===== config.mk =====
export PLATFORM = asap7
export DESIGN_NAME = instr_issue
export DESIGN_NICKNAME = d
export VERILOG_FILES = /design/src/rtl/cpu_pkg.sv /design/src/rtl/instr_fifo.sv /design/src/rtl/instr_issue.sv
export SDC_FILE = /design/constraint.sdc
export NUM_CORES = 1
export LEC_CHECK = 0
export BUFFER_PORTS_ARGS = -buffer_cell BUFx2_ASAP7_75t_R
export CORE_MARGIN = 1
export CORE_UTILIZATION = 42
export CORNER = TC
export DETAILED_ROUTE_END_ITERATION = 8
export SYNTH_ARGS = -nofsm -noshare
export SYNTH_HDL_FRONTEND = slang
export SYNTH_HIERARCHICAL = 1
export SYNTH_MINIMUM_KEEP_SIZE = 0
export SYNTH_SLANG_ARGS = --single-unit

===== constraint.sdc =====
# times in ps, capacitances in fF
create_clock -name clk -period 660 [get_ports clk]
set_clock_uncertainty 15 [all_clocks]
set_input_delay 0 -clock clk [delete_from_list [all_inputs] [get_ports clk]]
set_output_delay 0 -clock clk [all_outputs]
set_load 0.5 [all_outputs]

===== src/rtl/cpu_pkg.sv =====
// Shared CPU definitions: opcode constants, control-FSM state encodings and the
// issue-FSM state type used by the instruction issue stage.
package cpu_pkg;

  localparam logic [3:0] OP_LOAD   = 4'h0;
  localparam logic [3:0] OP_MOV    = 4'h1;
  localparam logic [3:0] OP_ADD    = 4'h2;
  localparam logic [3:0] OP_SUB    = 4'h3;
  localparam logic [3:0] OP_XOR    = 4'h4;
  localparam logic [3:0] OP_LDPC   = 4'h5;
  localparam logic [3:0] OP_BRANCH = 4'h6;
  localparam logic [3:0] OP_MAX    = 4'h6;

  localparam logic [3:0] S0 = 4'b0000;
  localparam logic [3:0] S1 = 4'b0001;

  typedef enum logic [1:0] {
    ISS_IDLE  = 2'd0,
    ISS_ISSUE = 2'd1,
    ISS_WAIT  = 2'd2
  } issue_state_e;

  function automatic logic is_legal_op(input logic [15:0] word);
    return word[15:12] <= OP_MAX;
  endfunction

endpackage


===== src/rtl/instr_fifo.sv =====
// Synchronous DEPTH x W instruction FIFO with push/pop/flush. Pointers carry one
// extra wrap bit so full and empty are distinguishable without a counter.
module instr_fifo #(
  parameter int DEPTH = 4,
  parameter int W     = 16
) (
  input  logic         clk,
  input  logic         rst_n,
  input  logic         push_i,
  input  logic         pop_i,
  input  logic         flush_i,
  input  logic [W-1:0] wdata_i,
  output logic [W-1:0] rdata_o,
  output logic         full_o,
  output logic         empty_o
);

  localparam int AW = $clog2(DEPTH);

  logic [AW:0]  wr_q, rd_q;
  logic [AW:0]  wr_d, rd_d;
  logic [W-1:0] mem_q [DEPTH];

  always_comb begin
    wr_d = push_i ? wr_q + 1'b1 : wr_q;
    rd_d = rd_q;
    if (flush_i)    rd_d = wr_d;
    else if (pop_i) rd_d = rd_q + 1'b1;
  end

  always_ff @(posedge clk or negedge rst_n) begin
    if (!rst_n) begin
      wr_q <= '0;
      rd_q <= '0;
    end else begin
      wr_q <= wr_d;
      rd_q <= rd_d;
    end
  end

  // Storage carries no reset; occupancy is defined purely by the pointers.
  always_ff @(posedge clk) begin
    if (push_i) mem_q[wr_q[AW-1:0]] <= wdata_i;
  end

  assign rdata_o = mem_q[rd_q[AW-1:0]];
  assign empty_o = (wr_q == rd_q);
  assign full_o  = (wr_q[AW] != rd_q[AW]) && (wr_q[AW-1:0] == rd_q[AW-1:0]);

endmodule


===== src/rtl/instr_issue.sv =====
// Instruction issue stage: queues incoming words and hands one at a time to the
// control FSM. Optional opcode filtering is enabled by INSTR_ILLEGAL_FILTER_EN.
module instr_issue
  import cpu_pkg::*;
#(
  parameter int DEPTH = 4
) (
  input  logic        clk,
  input  logic        resetn,
  input  logic [15:0] din,
  input  logic        din_valid,
  output logic        din_ready,
  input  logic        flush,
  input  logic [3:0]  state,
  output logic [15:0] instr,
  output logic        new_instr,
  output logic        busy,
  output logic [15:0] issue_cnt,
  output logic        illegal
);

  logic         rst_meta_q, rst_n_q;
  logic         fifo_full, fifo_empty, push, pop, head_legal;
  logic [15:0]  head;
  issue_state_e fsm_q;
  logic [15:0]  instr_q, cnt_q;
  logic         new_instr_q, busy_q;

  // Assert asynchronously, release two clk edges later.
  always_ff @(posedge clk or negedge resetn) begin
    if (!resetn) begin
      rst_meta_q <= 1'b0;
      rst_n_q    <= 1'b0;
    end else begin
      rst_meta_q <= 1'b1;
      rst_n_q    <= rst_meta_q;
    end
  end

  assign din_ready = !fifo_full && !flush;
  assign push      = din_valid && din_ready;
  assign pop       = !fifo_empty && (state == S0) &&
                     ((fsm_q == ISS_IDLE) || (fsm_q == ISS_WAIT));

  instr_fifo #(.DEPTH(DEPTH), .W(16)) u_fifo (
    .clk     (clk),
    .rst_n   (rst_n_q),
    .push_i  (push),
    .pop_i   (pop),
    .flush_i (flush),
    .wdata_i (din),
    .rdata_o (head),
    .full_o  (fifo_full),
    .empty_o (fifo_empty)
  );

`ifdef INSTR_ILLEGAL_FILTER_EN
  logic illegal_q;

  assign head_legal = is_legal_op(head);

  always_ff @(posedge clk or negedge rst_n_q) begin
    if (!rst_n_q)                 illegal_q <= 1'b0;
    else if (pop && !head_legal)  illegal_q <= 1'b1;
  end

  assign illegal = illegal_q;
`else
  assign head_legal = 1'b1;
  assign illegal    = 1'b0;
`endif

  // WAIT shares the pop path with IDLE so a returning state==S0 issues at once.
  always_ff @(posedge clk or negedge rst_n_q) begin
    if (!rst_n_q) begin
      fsm_q       <= ISS_IDLE;
      instr_q     <= 16'h0000;
      new_instr_q <= 1'b0;
      busy_q      <= 1'b0;
      cnt_q       <= 16'h0000;
    end else begin
      case (fsm_q)
        ISS_IDLE, ISS_WAIT: begin
          if (pop && head_legal) begin
            instr_q     <= head;
            new_instr_q <= 1'b1;
            busy_q      <= 1'b1;
            fsm_q       <= ISS_ISSUE;
          end else if (pop || (state == S0)) begin
            busy_q <= 1'b0;
            fsm_q  <= ISS_IDLE;
          end
        end
        ISS_ISSUE: begin
          new_instr_q <= 1'b0;
          cnt_q       <= cnt_q + 16'd1;
          fsm_q       <= ISS_WAIT;
        end
        default: begin
          busy_q <= 1'b0;
          fsm_q  <= ISS_IDLE;
        end
      endcase
    end
  end

  assign instr     = instr_q;
  assign new_instr = new_instr_q;
  assign busy      = busy_q;
  assign issue_cnt = cnt_q;

endmodule


### After elaboration in Yosys (flattened, before gate mapping)

Memories as Yosys holds them, arrays and structs flattened. A register that Yosys moved wholly into a read port is not among the register bits.
Cells that the tools add are included.

* reductions and logical operators: 19
* $add $sub $neg: 3
* equal/unequal tests: 7
* bitwise operators: 1
* mux-type cells: 13

Operator list (number)
* $add 16x1->16 const B: 1
* $mux 3: 3
* $add 3x1->3 const B: 2
* $reduce_and 2->1: 3
* $logic_and 1x1->1: 5
* $mux 1: 5
* $logic_not 1->1: 4
* $logic_not 4->1: 1
* $mux 2: 2
* $pmux 1 s2: 2
* $pmux 2 s2: 1
* $reduce_bool 2->1: 2
* $eq 3x3->1: 1
* $ne 3x3->1 const B: 1
* $eq 2x1->1 const B: 1
* $eq 2x2->1: 1
* $eq 2x2->1 const B: 1
* $logic_not 2->1: 1
* $logic_or 1x1->1: 2
* $ne 2x2->1 const B: 1
* $reduce_or 2->1: 1
* $ne 1x1->1: 1
* $not 1->1: 1

* memories kept: 1
* memory bits (writable): 64
* register bits after elaboration: 28

Memory list
* u_fifo.mem_q: words 4, bits a word 16, read ports 1, clocked after Yosys merged registers in 1, wr ports 1, line instr_fifo.sv:22 `logic [W-1:0] mem_q [DEPTH];`

### Logic depth before layout (Yosys ltp)

Gate-level depths: netlist (run 1).

* word-level depth: 8
* gate-level depth with buffers: 11
* mapped depth without buffers: 9

### Hierarchy

The synthesis (run 1) kept the hierarchy.

Modules (own cells, without submodules)
* instr_fifo: sequential area each 20.937 um^2, instances 1, cells each 365, area an instance 46.700 um^2
* instr_issue: sequential area each 14.405 um^2, instances 1, cells each 164, area an instance 25.048 um^2

### Least setup slack after synthesis (run 1)

OpenSTA, ideal clock, no wires.

* path kind: reg2reg
* start: register u_fifo.rd_q[1]
* end: register u_fifo.rd_q[2]
* buffers on the path: 2
* path slack: 255.2 ps
* stages on the path, launching flop included: 12
* data arrival time: 381.3 ps
* period minus slack after synthesis: 404.8 ps
* path through: DFFASRHQNx1 BUFx2 XNOR2x2 NAND2x1 NOR2x1 OR3x1 INVx1 BUFx3 INVx1 OR3x1 OR3x1 OA211x2

RTL lines
* from (decl): line instr_fifo.sv:20 `logic [AW:0] wr_q, rd_q;`
* from (signal assigned): line instr_fifo.sv:37 `rd_q <= rd_d;`
* $eq 3x3->1: line instr_fifo.sv:47 `assign empty_o = (wr_q == rd_q);`
* via fifo_empty: line instr_issue.sv:23 `logic fifo_full, fifo_empty, push, pop, head_legal;`
* $logic_not 1->1: line instr_issue.sv:42 `assign pop = !fifo_empty && (state == S0) &&`
* $logic_and 1x1->1 (2 in series): line instr_issue.sv:42
* via pop: line instr_issue.sv:23
* $reduce_bool 2->1 (no line)

The timed path passes the listed nets, and every way through them passes these cells. The select of a mux whose other input is x is not followed.
A chain may end at the register's enable or synchronous reset.

### Worst setup path after layout (run 1)

* start: register u_fifo.wr_q[0]
* end: register u_fifo.rd_q[2]

RTL lines
* from (decl): line instr_fifo.sv:20
* from (signal assigned): line instr_fifo.sv:36 `wr_q <= wr_d;`
* $eq 3x3->1: line instr_fifo.sv:47
* via fifo_empty: line instr_issue.sv:23
* $logic_not 1->1: line instr_issue.sv:42
* $logic_and 1x1->1 (2 in series): line instr_issue.sv:42
* $reduce_bool 2->1 (no line)

The timed path passes the listed nets, and every way through them passes these cells.

==> results of run 1 <==
-- final cells by class --
class / count / area (um2)
Tap cell: 96 / 2.80
Timing Repair Buffer: 159 / 11.6
Fill cell: 900 / 81.7
Clock inverter: 3 / 0.204
Multi-Input combinational cell: 312 / 30.2
Tie cell: 46 / 2.01
Sequential cell: 108 / 35.3
Inverter: 79 / 3.53
Clock buffer: 13 / 1.25
-- metal layers --
| metal | vias up | global-route usage [%] | wire length, um |
|---|---|---|---|
| M7 | - | 0 | 0 |
| M6 | 0 | 0 | 0 |
| M5 | 2 | 2.72 | 42 |
| M4 | 41 | 1.81 | 84 |
| M3 | 188 | 15.2 | 661 |
| M2 | 2640 | 16.4 | 541 |
| M1 | 1993 | - | - |
-- cells in the final DEF (no fill, tap or decap), drive strengths merged --
cell / count
BUF: 172
AO21: 113
INV: 82
NOR2: 68
DFFHQN: 64
TIEHI: 45
DFFASRHQN: 44
AND2: 35
XNOR2: 20
NAND2: 17
OA211: 17
OR3: 10
OR4: 7
OR2: 7
AND3: 6
OA21: 3
OAI21: 3
AOI21: 2
OR5: 2
TIELO: 1
XOR2: 1
NAND3: 1
-- cell families after synthesis --
family                 Yosys count
AO/OA/AOI/OAI                  138
XOR/XNOR                        21
buffers and inverters          106
flip-flops                     108
other                            3
AND/OR/NAND/NOR                153
-- sequential cells by signal, summed over array words and instances, names as in the netlist --
register      count
u_fifo/mem_q     64
instr            16
u_fifo/rd_q       3
rst_n_q           1
fsm_q             2
rst_meta_q        1
u_fifo/wr_q       3
issue_cnt        16
new_instr         1
busy              1
-- final timing paths --
kind,start,end,slack [ps],cells after the start
min in group asynchronous,resetn,rst_n_q$_DFF_PN0_,12,8
hold / removal,din[10],u_fifo/mem_q[1][10]$_DFFE_PP_,7,6
max in group asynchronous,rst_n_q$_DFF_PN0_,instr[2]$_DFFE_PN0P_,517,1
hold reg to reg,rst_meta_q$_DFF_PN0_,rst_n_q$_DFF_PN0_,31,1
setup reg to reg,u_fifo/wr_q[0]$_DFF_PN0_,u_fifo/rd_q[2]$_DFFE_PN0P_,143,9
setup / recovery,u_fifo/wr_q[0]$_DFF_PN0_,u_fifo/rd_q[2]$_DFFE_PN0P_,143,9
-- metrics by stage --
stage / hold slack, ps / instances / utilization [%] / worst slack (ps)
2_1_floorplan: -36.2 / 572 / - / 255
4_1_cts: 4.14 / 816 / 51.6 / 136
3_5_place_dp: -22.4 / 701 / 46.4 / 143
5_1_grt: 2.82 / 816 / 51.6 / 113
6_report: 7.48 / 816 / 51.6 / 143
3_3_place_gp: -22.7 / 701 / 46.4 / 150
-- critical path: cells and delay by family (launching register included) --
| family | cells | cell delay, ps |
|---|---|---|
| DFF | 1 | 95 |
| AOI/OAI and AO/OA | 1 | 37 |
| xor gates and xnor gates | 1 | 48 |
| buffers and inverters | 2 | 136 |
| and+or+nand+nor | 5 | 180 |
-- repair_timing --
| item | in CTS | in global routing |
|---|---|---|
| setup buffers | 0 | 0 |
| endpoints found under the hold margin | 74 | 0 |
| gates resized for setup | 0 | 0 |
| hold buffers | 99 | 0 |
-- power by group --
group / internal [mW] / switching [mW]
clock network: 0.0336 / 0.0616
registers: 0.322 / 0.0556
logic: 0.211 / 0.163
total: 0.567 / 0.280
==> flow_summary.html, run 1 <==
<table>
<tr><th>Metric</th><th>Value</th></tr>
<tr><th colspan="2">Clock network</th></tr>
<tr><td>H-tree level count</td><td>3</td></tr>
<tr><td>Clock slew at reported path FFs</td><td>30 ps</td></tr>
<tr><td>Sink Count</td><td>108</td></tr>
<tr><td>Clk Tree Root Cell</td><td>BUFx4</td></tr>
<tr><td>Insertion delay of the later-clocked pin in the worst-skew pair</td><td>68 ps</td></tr>
<tr><td>TritonCTS clock tree</td><td>done</td></tr>
<tr><td>Number of CTS-inserted buffers</td><td>9</td></tr>
<tr><td>CTS Buffer Depth</td><td>2</td></tr>
<tr><th colspan="2">Worst setup path</th></tr>
<tr><td>Setup crit start kind</td><td>register</td></tr>
<tr><td>Data required time at the worst endpoint</td><td>709 ps</td></tr>
<tr><td>Cell-by-cell listing of the critical path</td><td>XNOR2x2 &gt; NAND2x1 &gt; NOR2x1 &gt; OR3x1 &gt; INVx1 &gt; INVx1 &gt; OR3x1 &gt; OR3x1 &gt; OA211x2</td></tr>
<tr><td>Master of the slowest instance on the critical path</td><td>INVx1</td></tr>
<tr><td>CP Capture Type</td><td>register</td></tr>
<tr><td>CP dominant cell by count</td><td>OR3x1</td></tr>
<tr><td>Max incr delay on CP</td><td>104 ps</td></tr>
<tr><td>Critical path class</td><td>register to register</td></tr>
<tr><td>CP max FO</td><td>20</td></tr>
<tr><td>Arrival time worst endpoint</td><td>566 ps</td></tr>
<tr><th colspan="2">Yosys</th></tr>
<tr><td>Synthesis-stage register bit count</td><td>108</td></tr>
<tr><td>Area fraction in compound gates after synthesis</td><td>17.8%</td></tr>
<tr><td>Simple-Gate Fraction of Synth Area</td><td>19.6%</td></tr>
<tr><td>Register area share after synthesis</td><td>49.3%</td></tr>
<tr><td>Parity-gate share of the synthesized area counting xor and xnor cells</td><td>4.78%</td></tr>
<tr><td>Share of flip-flops with an asynchronous set or reset</td><td>40.7%</td></tr>
<tr><td>Main combinational cell family by area after synthesis</td><td>simple AND/OR/NAND/NOR gates</td></tr>
<tr><td>Cell with the most instances after synthesis</td><td>AO21x1</td></tr>
<tr><td>Mean Syn Cell Area</td><td>0.136 um2</td></tr>
<tr><td>Ranking of synthesized cells by area</td><td>DFFHQNx1 (26%), DFFASRHQNx1 (23%), AO21x1 (14%)</td></tr>
<tr><td>Post-synth top flop</td><td>DFFHQNx1</td></tr>
<tr><td>Fraction of the mapped netlist area in adder cells</td><td>0%</td></tr>
<tr><td>Area share of the largest cell type after synthesis</td><td>26.0%</td></tr>
<tr><td>Cell area after technology mapping</td><td>71.7 um2</td></tr>
<tr><td>Synthesis Warnings</td><td>33</td></tr>
<tr><td>Number of instances in the synthesized netlist</td><td>529</td></tr>
<tr><td>Number of distinct standard cells referenced by the synthesized netlist</td><td>32</td></tr>
<tr><td>Ranking of synthesized cells by instance count</td><td>AO21x1 (113), INVx1 (77), NOR2x1 (68), DFFHQNx1 (64), DFFASRHQNx1 (44)</td></tr>
<tr><td>Cell accounting for the most synthesized area</td><td>DFFHQNx1</td></tr>
<tr><th colspan="2">Pwr</th></tr>
<tr><td>Static leakage</td><td>65.0 nW</td></tr>
<tr><td>Power, Total</td><td>0.847 mW</td></tr>
<tr><td>Areal power density over the cells</td><td>9740 nW/um2</td></tr>
<tr><td>Peak supply drop</td><td>2010 uV</td></tr>
<tr><th colspan="2">Min path</th></tr>
<tr><td>Hold Crit Class</td><td>primary input to register</td></tr>
<tr><th colspan="2">Layout</th></tr>
<tr><td>Number of nets in the final layout</td><td>739</td></tr>
<tr><td>Final design instance area without fill</td><td>87.0 um2</td></tr>
<tr><td>Share of cells above drive strength 1</td><td>36.4%</td></tr>
<tr><td>Layout-stage area growth over the synthesis result</td><td>21.3%</td></tr>
<tr><td>Diodes inserted</td><td>0</td></tr>
<tr><th colspan="2">Route</th></tr>
<tr><td>Detailed Routing Iterations Pass 1</td><td>3</td></tr>
<tr><td>WL/cell</td><td>1.63 um</td></tr>
<tr><td>First DRT Iteration DRCs</td><td>90</td></tr>
<tr><td>Overall via count from detail_route</td><td>4,864</td></tr>
<tr><td>Remaining number of nets flagged by the antenna check after routing</td><td>0</td></tr>
<tr><td>DRC</td><td>0</td></tr>
<tr><td>Vias per std cell</td><td>5.96</td></tr>
<tr><td>Post-Route WL</td><td>1330 um</td></tr>
<tr><th colspan="2">STA</th></tr>
<tr><td>Fmax</td><td>1.93 GHz</td></tr>
<tr><td>Slew Limit Headroom</td><td>36.8%</td></tr>
<tr><td>Number of endpoints failing setup at the final stage</td><td>0</td></tr>
<tr><td>Setup TNS after final layout</td><td>0 ps</td></tr>
<tr><td>Count of endpoints failing hold in the final timing report</td><td>0</td></tr>
<tr><td>Setup repair after global routing missed its margin</td><td>no</td></tr>
<tr><td>Max-slew violations</td><td>0</td></tr>
<tr><td>Fin crit period</td><td>517 ps</td></tr>
<tr><td>Fraction of the cycle the final worst path needs</td><td>78.3%</td></tr>
<tr><td>Actual transition at the worst max-transition pin</td><td>202 ps</td></tr>
<tr><th colspan="2">Floorplanning</th></tr>
<tr><td>Die area</td><td>227 um2</td></tr>
<tr><td>Starting Density</td><td>42.5%</td></tr>
<tr><td>Number of rows in the core area</td><td>48</td></tr>
<tr><td>Die span in y</td><td>15.1 um</td></tr>
<tr><td>Std-Cell Core Area</td><td>169 um2</td></tr>
<tr><td>Die Span X</td><td>15.1 um</td></tr>
<tr><td>IO Count</td><td>60</td></tr>
<tr><th colspan="2">Status</th></tr>
<tr><td>Status</td><td>complete, no violations</td></tr>
<tr><th colspan="2">Placement</th></tr>
<tr><td>Post-detail-place hpwl</td><td>830 um</td></tr>
<tr><td>Count of port buffers added during placement</td><td>58</td></tr>
<tr><td>Standard cell area after detailed placement</td><td>78.3 um2</td></tr>
<tr><td>Gpl congestion</td><td>0.539</td></tr>
<tr><th colspan="2">Global routing</th></tr>
<tr><td>Maximum number of pins on one net before global-route repair</td><td>67</td></tr>
<tr><td>Wire length of the first global-routing pass</td><td>2170 um</td></tr>
<tr><td>Global-route congestion overflow total</td><td>0</td></tr>
<tr><td>Via count of the first global-routing pass</td><td>4,676</td></tr>
<tr><td>Tot GR Track Use</td><td>7.40%</td></tr>
<tr><th colspan="2">Run</th></tr>
<tr><td>Reported max-cap violation count</td><td>0</td></tr>
</table>
(Power assumes the default switching activity.)
==> run 2: changes to the inputs <==
Clock period 660 ps to 480 ps, I/O delays scaled along.
==> flow_summary.html, run 2 (synthesis gave the netlist of run 1 again) <==
<table>
<tr><th>Metric</th><th>Value</th></tr>
<tr><th colspan="2">Route</th></tr>
<tr><td>Post-Route WL</td><td>1340 um</td></tr>
<tr><td>Vias per std cell</td><td>5.93</td></tr>
<tr><td>Detailed Routing Iterations Pass 1</td><td>4</td></tr>
<tr><td>WL/cell</td><td>1.63 um</td></tr>
<tr><td>M4 WL</td><td>77 um</td></tr>
<tr><td>Routed length on M2</td><td>569 um</td></tr>
<tr><td>Length of routed M3 wiring</td><td>642 um</td></tr>
<tr><td>Remaining number of nets flagged by the antenna check after routing</td><td>0</td></tr>
<tr><td>Overall via count from detail_route</td><td>4,851</td></tr>
<tr><td>Highest metal used</td><td>M5</td></tr>
<tr><td>DRC</td><td>0</td></tr>
<tr><td>First DRT Iteration DRCs</td><td>71</td></tr>
<tr><th colspan="2">Layout</th></tr>
<tr><td>Diodes inserted</td><td>0</td></tr>
<tr><td>Number of flip-flops under the largest register name</td><td>64</td></tr>
<tr><td>Final design instance area without fill</td><td>87.4 um2</td></tr>
<tr><td>Final-layout fill cell count</td><td>878</td></tr>
<tr><td>Layout-stage area growth over the synthesis result</td><td>21.8%</td></tr>
<tr><td>Number of nets in the final layout</td><td>741</td></tr>
<tr><td>Utilization after layout</td><td>51.8%</td></tr>
<tr><td>Commonest cells after routing, fill and taps aside</td><td>BUFx2 (158), AO21x1 (113), INVx1 (76), NOR2x1 (68), DFFHQNx1 (64)</td></tr>
<tr><td>Commonest non-fill, non-tap cell in the layout</td><td>BUFx2</td></tr>
<tr><td>Share of cells above drive strength 1</td><td>36.6%</td></tr>
<tr><th colspan="2">Min path</th></tr>
<tr><td>Hold Crit Class</td><td>primary input to register</td></tr>
<tr><th colspan="2">Clock network</th></tr>
<tr><td>H-tree level count</td><td>3</td></tr>
<tr><td>Clock slew at reported path FFs</td><td>32 ps</td></tr>
<tr><td>Sink Count</td><td>108</td></tr>
<tr><td>CTS hold repair buffers</td><td>99</td></tr>
<tr><td>CTS Buffer Depth</td><td>2</td></tr>
<tr><td>Post CTS Setup Buffer Count</td><td>0</td></tr>
<tr><td>Number of cells upsized or downsized after cts</td><td>0</td></tr>
<tr><td>Clk Tree Root Cell</td><td>BUFx4</td></tr>
<tr><td>Number of CTS-inserted buffers</td><td>9</td></tr>
<tr><td>Insertion delay of the later-clocked pin in the worst-skew pair</td><td>68 ps</td></tr>
<tr><td>TritonCTS clock tree</td><td>done</td></tr>
<tr><th colspan="2">STA</th></tr>
<tr><td>Number of endpoints failing setup at the final stage</td><td>0</td></tr>
<tr><td>Setup TNS after final layout</td><td>0 ps</td></tr>
<tr><td>Fmax</td><td>2.46 GHz</td></tr>
<tr><td>Final Hold Slack</td><td>6.88 ps</td></tr>
<tr><td>Max-slew violations</td><td>0</td></tr>
<tr><td>Fraction of the cycle the final worst path needs</td><td>84.8%</td></tr>
<tr><td>Actual transition at the worst max-transition pin</td><td>198 ps</td></tr>
<tr><td>Fin crit period</td><td>407 ps</td></tr>
<tr><td>Slew Limit Headroom</td><td>38.2%</td></tr>
<tr><td>Count of endpoints failing hold in the final timing report</td><td>0</td></tr>
<tr><td>Setup repair after global routing missed its margin</td><td>no</td></tr>
<tr><th colspan="2">Global routing</th></tr>
<tr><td>Global-route congestion overflow total</td><td>0</td></tr>
<tr><td>Wire length of the first global-routing pass</td><td>2190 um</td></tr>
<tr><td>Tot GR Track Use</td><td>7.45%</td></tr>
<tr><td>Maximum number of pins on one net before global-route repair</td><td>67</td></tr>
<tr><td>Via count of the first global-routing pass</td><td>4,720</td></tr>
<tr><th colspan="2">Placement</th></tr>
<tr><td>Gpl congestion</td><td>0.553</td></tr>
<tr><td>Post-detail-place hpwl</td><td>847 um</td></tr>
<tr><td>Standard cell area after detailed placement</td><td>78.5 um2</td></tr>
<tr><td>Count of port buffers added during placement</td><td>58</td></tr>
<tr><th colspan="2">Worst setup path</th></tr>
<tr><td>Critical path class</td><td>register to register</td></tr>
<tr><td>Data required time at the worst endpoint</td><td>530 ps</td></tr>
<tr><td>CP max FO</td><td>32</td></tr>
<tr><td>Arrival time worst endpoint</td><td>457 ps</td></tr>
<tr><td>CP Capture Type</td><td>register</td></tr>
<tr><td>Setup crit start kind</td><td>register</td></tr>
<tr><th colspan="2">Floorplanning</th></tr>
<tr><td>Die area</td><td>227 um2</td></tr>
<tr><td>Die Span X</td><td>15.1 um</td></tr>
<tr><td>Starting Density</td><td>42.5%</td></tr>
<tr><td>Number of rows in the core area</td><td>48</td></tr>
<tr><td>IO Count</td><td>60</td></tr>
<tr><td>Std-Cell Core Area</td><td>169 um2</td></tr>
<tr><td>Die span in y</td><td>15.1 um</td></tr>
<tr><th colspan="2">Run</th></tr>
<tr><td>Reported max-cap violation count</td><td>0</td></tr>
<tr><th colspan="2">Pwr</th></tr>
<tr><td>Peak supply drop</td><td>3170 uV</td></tr>
<tr><td>Areal power density over the cells</td><td>13,400 nW/um2</td></tr>
<tr><td>Power, Total</td><td>1.17 mW</td></tr>
<tr><td>Static leakage</td><td>65.7 nW</td></tr>
<tr><th colspan="2">Status</th></tr>
<tr><td>Status</td><td>complete, no violations</td></tr>
</table>
## run 2: cell count changes in the layout (fill, tap and decap cells not counted)
cell,delta
BUFx3,+2
BUFx4f,+1
INVx2,-1
BUFx10,+1
INVx5,+1
BUFx2,-2
## run 2: critical path, stage by stage, from the launching register on
cell and delay, ps:
DFFASRHQNx1 95, XNOR2x2 48, AND3x1 20, NOR2x1 13
AND2x2 34, AND3x2 84, NOR2x1 27, AO21x1 27
BUFx2 19
## run 2: final timing paths
path	start	to	slack, ps	depth (start not counted)
worst max-delay path	u_fifo/wr_q[0]$_DFF_PN0_	u_fifo/mem_q[2][5]$_DFFE_PP_	73	8
worst min-delay path	din[15]	u_fifo/mem_q[2][15]$_DFFE_PP_	7	6
worst max register to register	u_fifo/wr_q[0]$_DFF_PN0_	u_fifo/mem_q[2][5]$_DFFE_PP_	73	8
min in group asynchronous	resetn	rst_meta_q$_DFF_PN0_	13	8
max in group asynchronous	rst_n_q$_DFF_PN0_	instr[2]$_DFFE_PN0P_	330	1
worst min register to register	rst_meta_q$_DFF_PN0_	rst_n_q$_DFF_PN0_	32	1
## run 2: layout make-up
class	instances	area, um2	share of cell area [%]
Clock buffer	13	1.43	1.63
Tap cell	96	2.80	3.20
Timing Repair Buffer	161	11.8	13.5
Clock inverter	3	0.248	0.284
Sequential cell	108	35.3	40.4
Inverter	79	3.53	4.04
Multi-Input combinational cell	312	30.2	34.6
Tie cell	46	2.01	2.30
## run 2: where the power goes
part | total, mW | internal, mW | switching (mW)
Clock | 0.143 | 0.0554 | 0.0878
Sequential | 0.518 | 0.440 | 0.0771
Combinational | 0.511 | 0.288 | 0.222
Total | 1.17 | 0.784 | 0.387
## run 2: metal layers
metal / track usage (%) / vias up
M1: - / 1999
M2: 17.0 / 2629
M3: 15.0 / 183
M4: 1.65 / 40
M5: 2.74 / 0
M6: 0 / 0
M7: 0 / -
## run 2: per-stage QoR
| step | worst slack, ps | cells |
|---|---|---|
| final | 73.2 | 818 |
| after global routing | 67.8 | 818 |
| after CTS | 84.6 | 818 |
| after detailed placement | 106 | 703 |
| after global placement | 117 | 703 |
| after floorplan | 75.2 | 572 |
==> run 3: changes to the inputs <==
Clock period 480 ps to 410 ps, I/O delays scaled along.
==> flow_summary.html, run 3 (synthesis gave the netlist of run 1 again) <==
<table>
<tr><th>Metric</th><th>Value</th></tr>
<tr><th colspan="2">Route</th></tr>
<tr><td>Overall via count from detail_route</td><td>4,878</td></tr>
<tr><td>Post-Route WL</td><td>1330 um</td></tr>
<tr><td>Vias per std cell</td><td>5.95</td></tr>
<tr><td>Detailed Routing Iterations Pass 1</td><td>4</td></tr>
<tr><td>First DRT Iteration DRCs</td><td>142</td></tr>
<tr><td>DRC</td><td>0</td></tr>
<tr><td>Remaining number of nets flagged by the antenna check after routing</td><td>0</td></tr>
<tr><td>WL/cell</td><td>1.62 um</td></tr>
<tr><th colspan="2">Pwr</th></tr>
<tr><td>Peak supply drop</td><td>3430 uV</td></tr>
<tr><td>Areal power density over the cells</td><td>15,700 nW/um2</td></tr>
<tr><td>Static leakage</td><td>66.3 nW</td></tr>
<tr><th colspan="2">Worst setup path</th></tr>
<tr><td>CP max FO</td><td>22</td></tr>
<tr><td>Total buffers and inverters traversed by the critical path</td><td>2</td></tr>
<tr><td>Critical path class</td><td>register to register</td></tr>
<tr><td>Max incr delay on CP</td><td>84 ps</td></tr>
<tr><td>Top delay family on crit path</td><td>simple AND/OR/NAND/NOR gates</td></tr>
<tr><td>Arrival time worst endpoint</td><td>416 ps</td></tr>
<tr><td>CP Capture Type</td><td>register</td></tr>
<tr><td>CP dominant cell by count</td><td>NOR2x1</td></tr>
<tr><td>Path length in cells of the critical path</td><td>9</td></tr>
<tr><td>Depth of the most critical reg-to-reg path</td><td>9</td></tr>
<tr><td>Setup crit start kind</td><td>register</td></tr>
<tr><td>Data required time at the worst endpoint</td><td>460 ps</td></tr>
<tr><td>Cell-by-cell listing of the critical path</td><td>XNOR2x2 &gt; AND3x1 &gt; NOR2x1 &gt; AND2x2 &gt; AND3x2 &gt; BUFx6f &gt; NOR2x1 &gt; AO21x1 &gt; BUFx2</td></tr>
<tr><td>Master of the slowest instance on the critical path</td><td>DFFASRHQNx1</td></tr>
<tr><th colspan="2">Layout</th></tr>
<tr><td>Commonest cells after routing, fill and taps aside</td><td>BUFx2 (157), AO21x1 (113), INVx1 (76), NOR2x1 (68), DFFHQNx1 (64)</td></tr>
<tr><td>Final design instance area without fill</td><td>87.7 um2</td></tr>
<tr><td>Final-layout fill cell count</td><td>933</td></tr>
<tr><td>Commonest non-fill, non-tap cell in the layout</td><td>BUFx2</td></tr>
<tr><td>Number of flip-flops under the largest register name</td><td>64</td></tr>
<tr><td>Diodes inserted</td><td>0</td></tr>
<tr><td>Area of the multi-input gates</td><td>30.2 um2</td></tr>
<tr><td>Utilization after layout</td><td>52.0%</td></tr>
<tr><td>Share of cells above drive strength 1</td><td>36.7%</td></tr>
<tr><td>Number of nets in the final layout</td><td>743</td></tr>
<tr><td>Sequential Area</td><td>35.3 um2</td></tr>
<tr><td>Layout-stage area growth over the synthesis result</td><td>22.2%</td></tr>
<tr><th colspan="2">Floorplanning</th></tr>
<tr><td>Die area</td><td>227 um2</td></tr>
<tr><td>Die span in y</td><td>15.1 um</td></tr>
<tr><td>Die Span X</td><td>15.1 um</td></tr>
<tr><td>Number of rows in the core area</td><td>48</td></tr>
<tr><td>IO Count</td><td>60</td></tr>
<tr><td>Starting Density</td><td>42.5%</td></tr>
<tr><td>Std-Cell Core Area</td><td>169 um2</td></tr>
<tr><th colspan="2">Min path</th></tr>
<tr><td>Hold Crit Class</td><td>primary input to register</td></tr>
<tr><td>WHS Path Cells</td><td>6</td></tr>
<tr><th colspan="2">STA</th></tr>
<tr><td>Fmax</td><td>2.74 GHz</td></tr>
<tr><td>Number of endpoints failing setup at the final stage</td><td>0</td></tr>
<tr><td>Setup repair after global routing missed its margin</td><td>no</td></tr>
<tr><td>Setup TNS after final layout</td><td>0 ps</td></tr>
<tr><td>Fin crit period</td><td>365 ps</td></tr>
<tr><td>Max-slew violations</td><td>0</td></tr>
<tr><td>Actual transition at the worst max-transition pin</td><td>203 ps</td></tr>
<tr><td>Slew Limit Headroom</td><td>36.7%</td></tr>
<tr><td>Count of endpoints failing hold in the final timing report</td><td>0</td></tr>
<tr><td>Fraction of the cycle the final worst path needs</td><td>89.1%</td></tr>
<tr><td>Post-layout worst setup margin</td><td>44.7 ps</td></tr>
<tr><th colspan="2">Clock network</th></tr>
<tr><td>Clock slew at reported path FFs</td><td>30 ps</td></tr>
<tr><td>Post CTS Setup Buffer Count</td><td>0</td></tr>
<tr><td>CTS Buffer Depth</td><td>2</td></tr>
<tr><td>Sink Count</td><td>108</td></tr>
<tr><td>H-tree level count</td><td>3</td></tr>
<tr><td>Number of cells upsized or downsized after cts</td><td>0</td></tr>
<tr><td>Insertion delay of the later-clocked pin in the worst-skew pair</td><td>67 ps</td></tr>
<tr><td>Clk Tree Root Cell</td><td>BUFx4</td></tr>
<tr><td>Number of CTS-inserted buffers</td><td>9</td></tr>
<tr><td>TritonCTS clock tree</td><td>done</td></tr>
<tr><th colspan="2">Placement</th></tr>
<tr><td>Standard cell area after detailed placement</td><td>78.7 um2</td></tr>
<tr><td>Worst slack at placement</td><td>66.5 ps</td></tr>
<tr><td>Post-detail-place hpwl</td><td>845 um</td></tr>
<tr><td>Gpl congestion</td><td>0.540</td></tr>
<tr><td>Count of port buffers added during placement</td><td>58</td></tr>
<tr><th colspan="2">Global routing</th></tr>
<tr><td>Global-route congestion overflow total</td><td>0</td></tr>
<tr><td>Via count of the first global-routing pass</td><td>4,636</td></tr>
<tr><td>Wire length of the first global-routing pass</td><td>2150 um</td></tr>
<tr><td>Maximum number of pins on one net before global-route repair</td><td>67</td></tr>
<tr><td>Tot GR Track Use</td><td>7.31%</td></tr>
<tr><th colspan="2">Run</th></tr>
<tr><td>Reported max-cap violation count</td><td>0</td></tr>
<tr><th colspan="2">Status</th></tr>
<tr><td>Status</td><td>complete, no violations</td></tr>
</table>
==> run 3: worst paths after layout <==
| kind | from | endpoint | slack, ps |
|---|---|---|---|
| worst max-delay path | u_fifo/wr_q[1]$_DFF_PN0_ | u_fifo/mem_q[2][2]$_DFFE_PP_ | 45 |
| worst max register to register | u_fifo/wr_q[1]$_DFF_PN0_ | u_fifo/mem_q[2][2]$_DFFE_PP_ | 45 |
| worst min-delay path | state[3] | fsm_q[1]$_DFFE_PN0P_ | 7 |
| max in group asynchronous | rst_n_q$_DFF_PN0_ | busy$_DFFE_PN0P_ | 261 |
| min in group asynchronous | resetn | rst_n_q$_DFF_PN0_ | 12 |
| worst min register to register | rst_meta_q$_DFF_PN0_ | rst_n_q$_DFF_PN0_ | 34 |
==> run 3: area by class of cell <==
type,instances,share of cell area [%]
sequential,108,40.3
multi-input combinational,312,34.5
timing repair buffer,163,13.7
inverter,79,4.02
tap,96,3.19
tie,46,2.30
clock buffer,11,1.51
clock inverter,5,0.449
==> run 3: timing repair <==
item / CTS / global route
hold endpoints to repair: 76 / 0
hold buffers: 99 / 0
setup endpoints to repair: 0 / 0
==> run 3: per-stage QoR <==
step | instances | hold slack [ps] | power, mW
floorplan | 572 | -36.2 | 1.10
global placement | 705 | -22.6 | 1.17
detailed placement | 705 | -22.5 | 1.17
CTS | 820 | 4.38 | 1.38
global route | 820 | 3.91 | 1.43
finish | 820 | 6.85 | 1.37
==> run 3: tightest hold or removal path, delay by kind of cell <==
family	cells	cell delay, ps
AO/OA/AOI/OAI	2	17
buffers and inverters	3	53
AND/OR/NAND/NOR	1	14
==> run 3: metal layers <==
| layer | up-vias | routed length [um] | GRT usage (%) |
|---|---|---|---|
| M4 | 42 | 81 | 1.74 |
| M7 | - | 0 | 0 |
| M2 | 2639 | 556 | 16.7 |
| M1 | 2000 | - | - |
| M3 | 197 | 644 | 14.5 |
| M5 | 0 | 46 | 2.79 |
| M6 | 0 | 0 | 0 |
==> run 3: power by group <==
group,internal (mW),switching [mW]
Combinational,0.340,0.262
Clock,0.0656,0.104
Sequential,0.516,0.0865
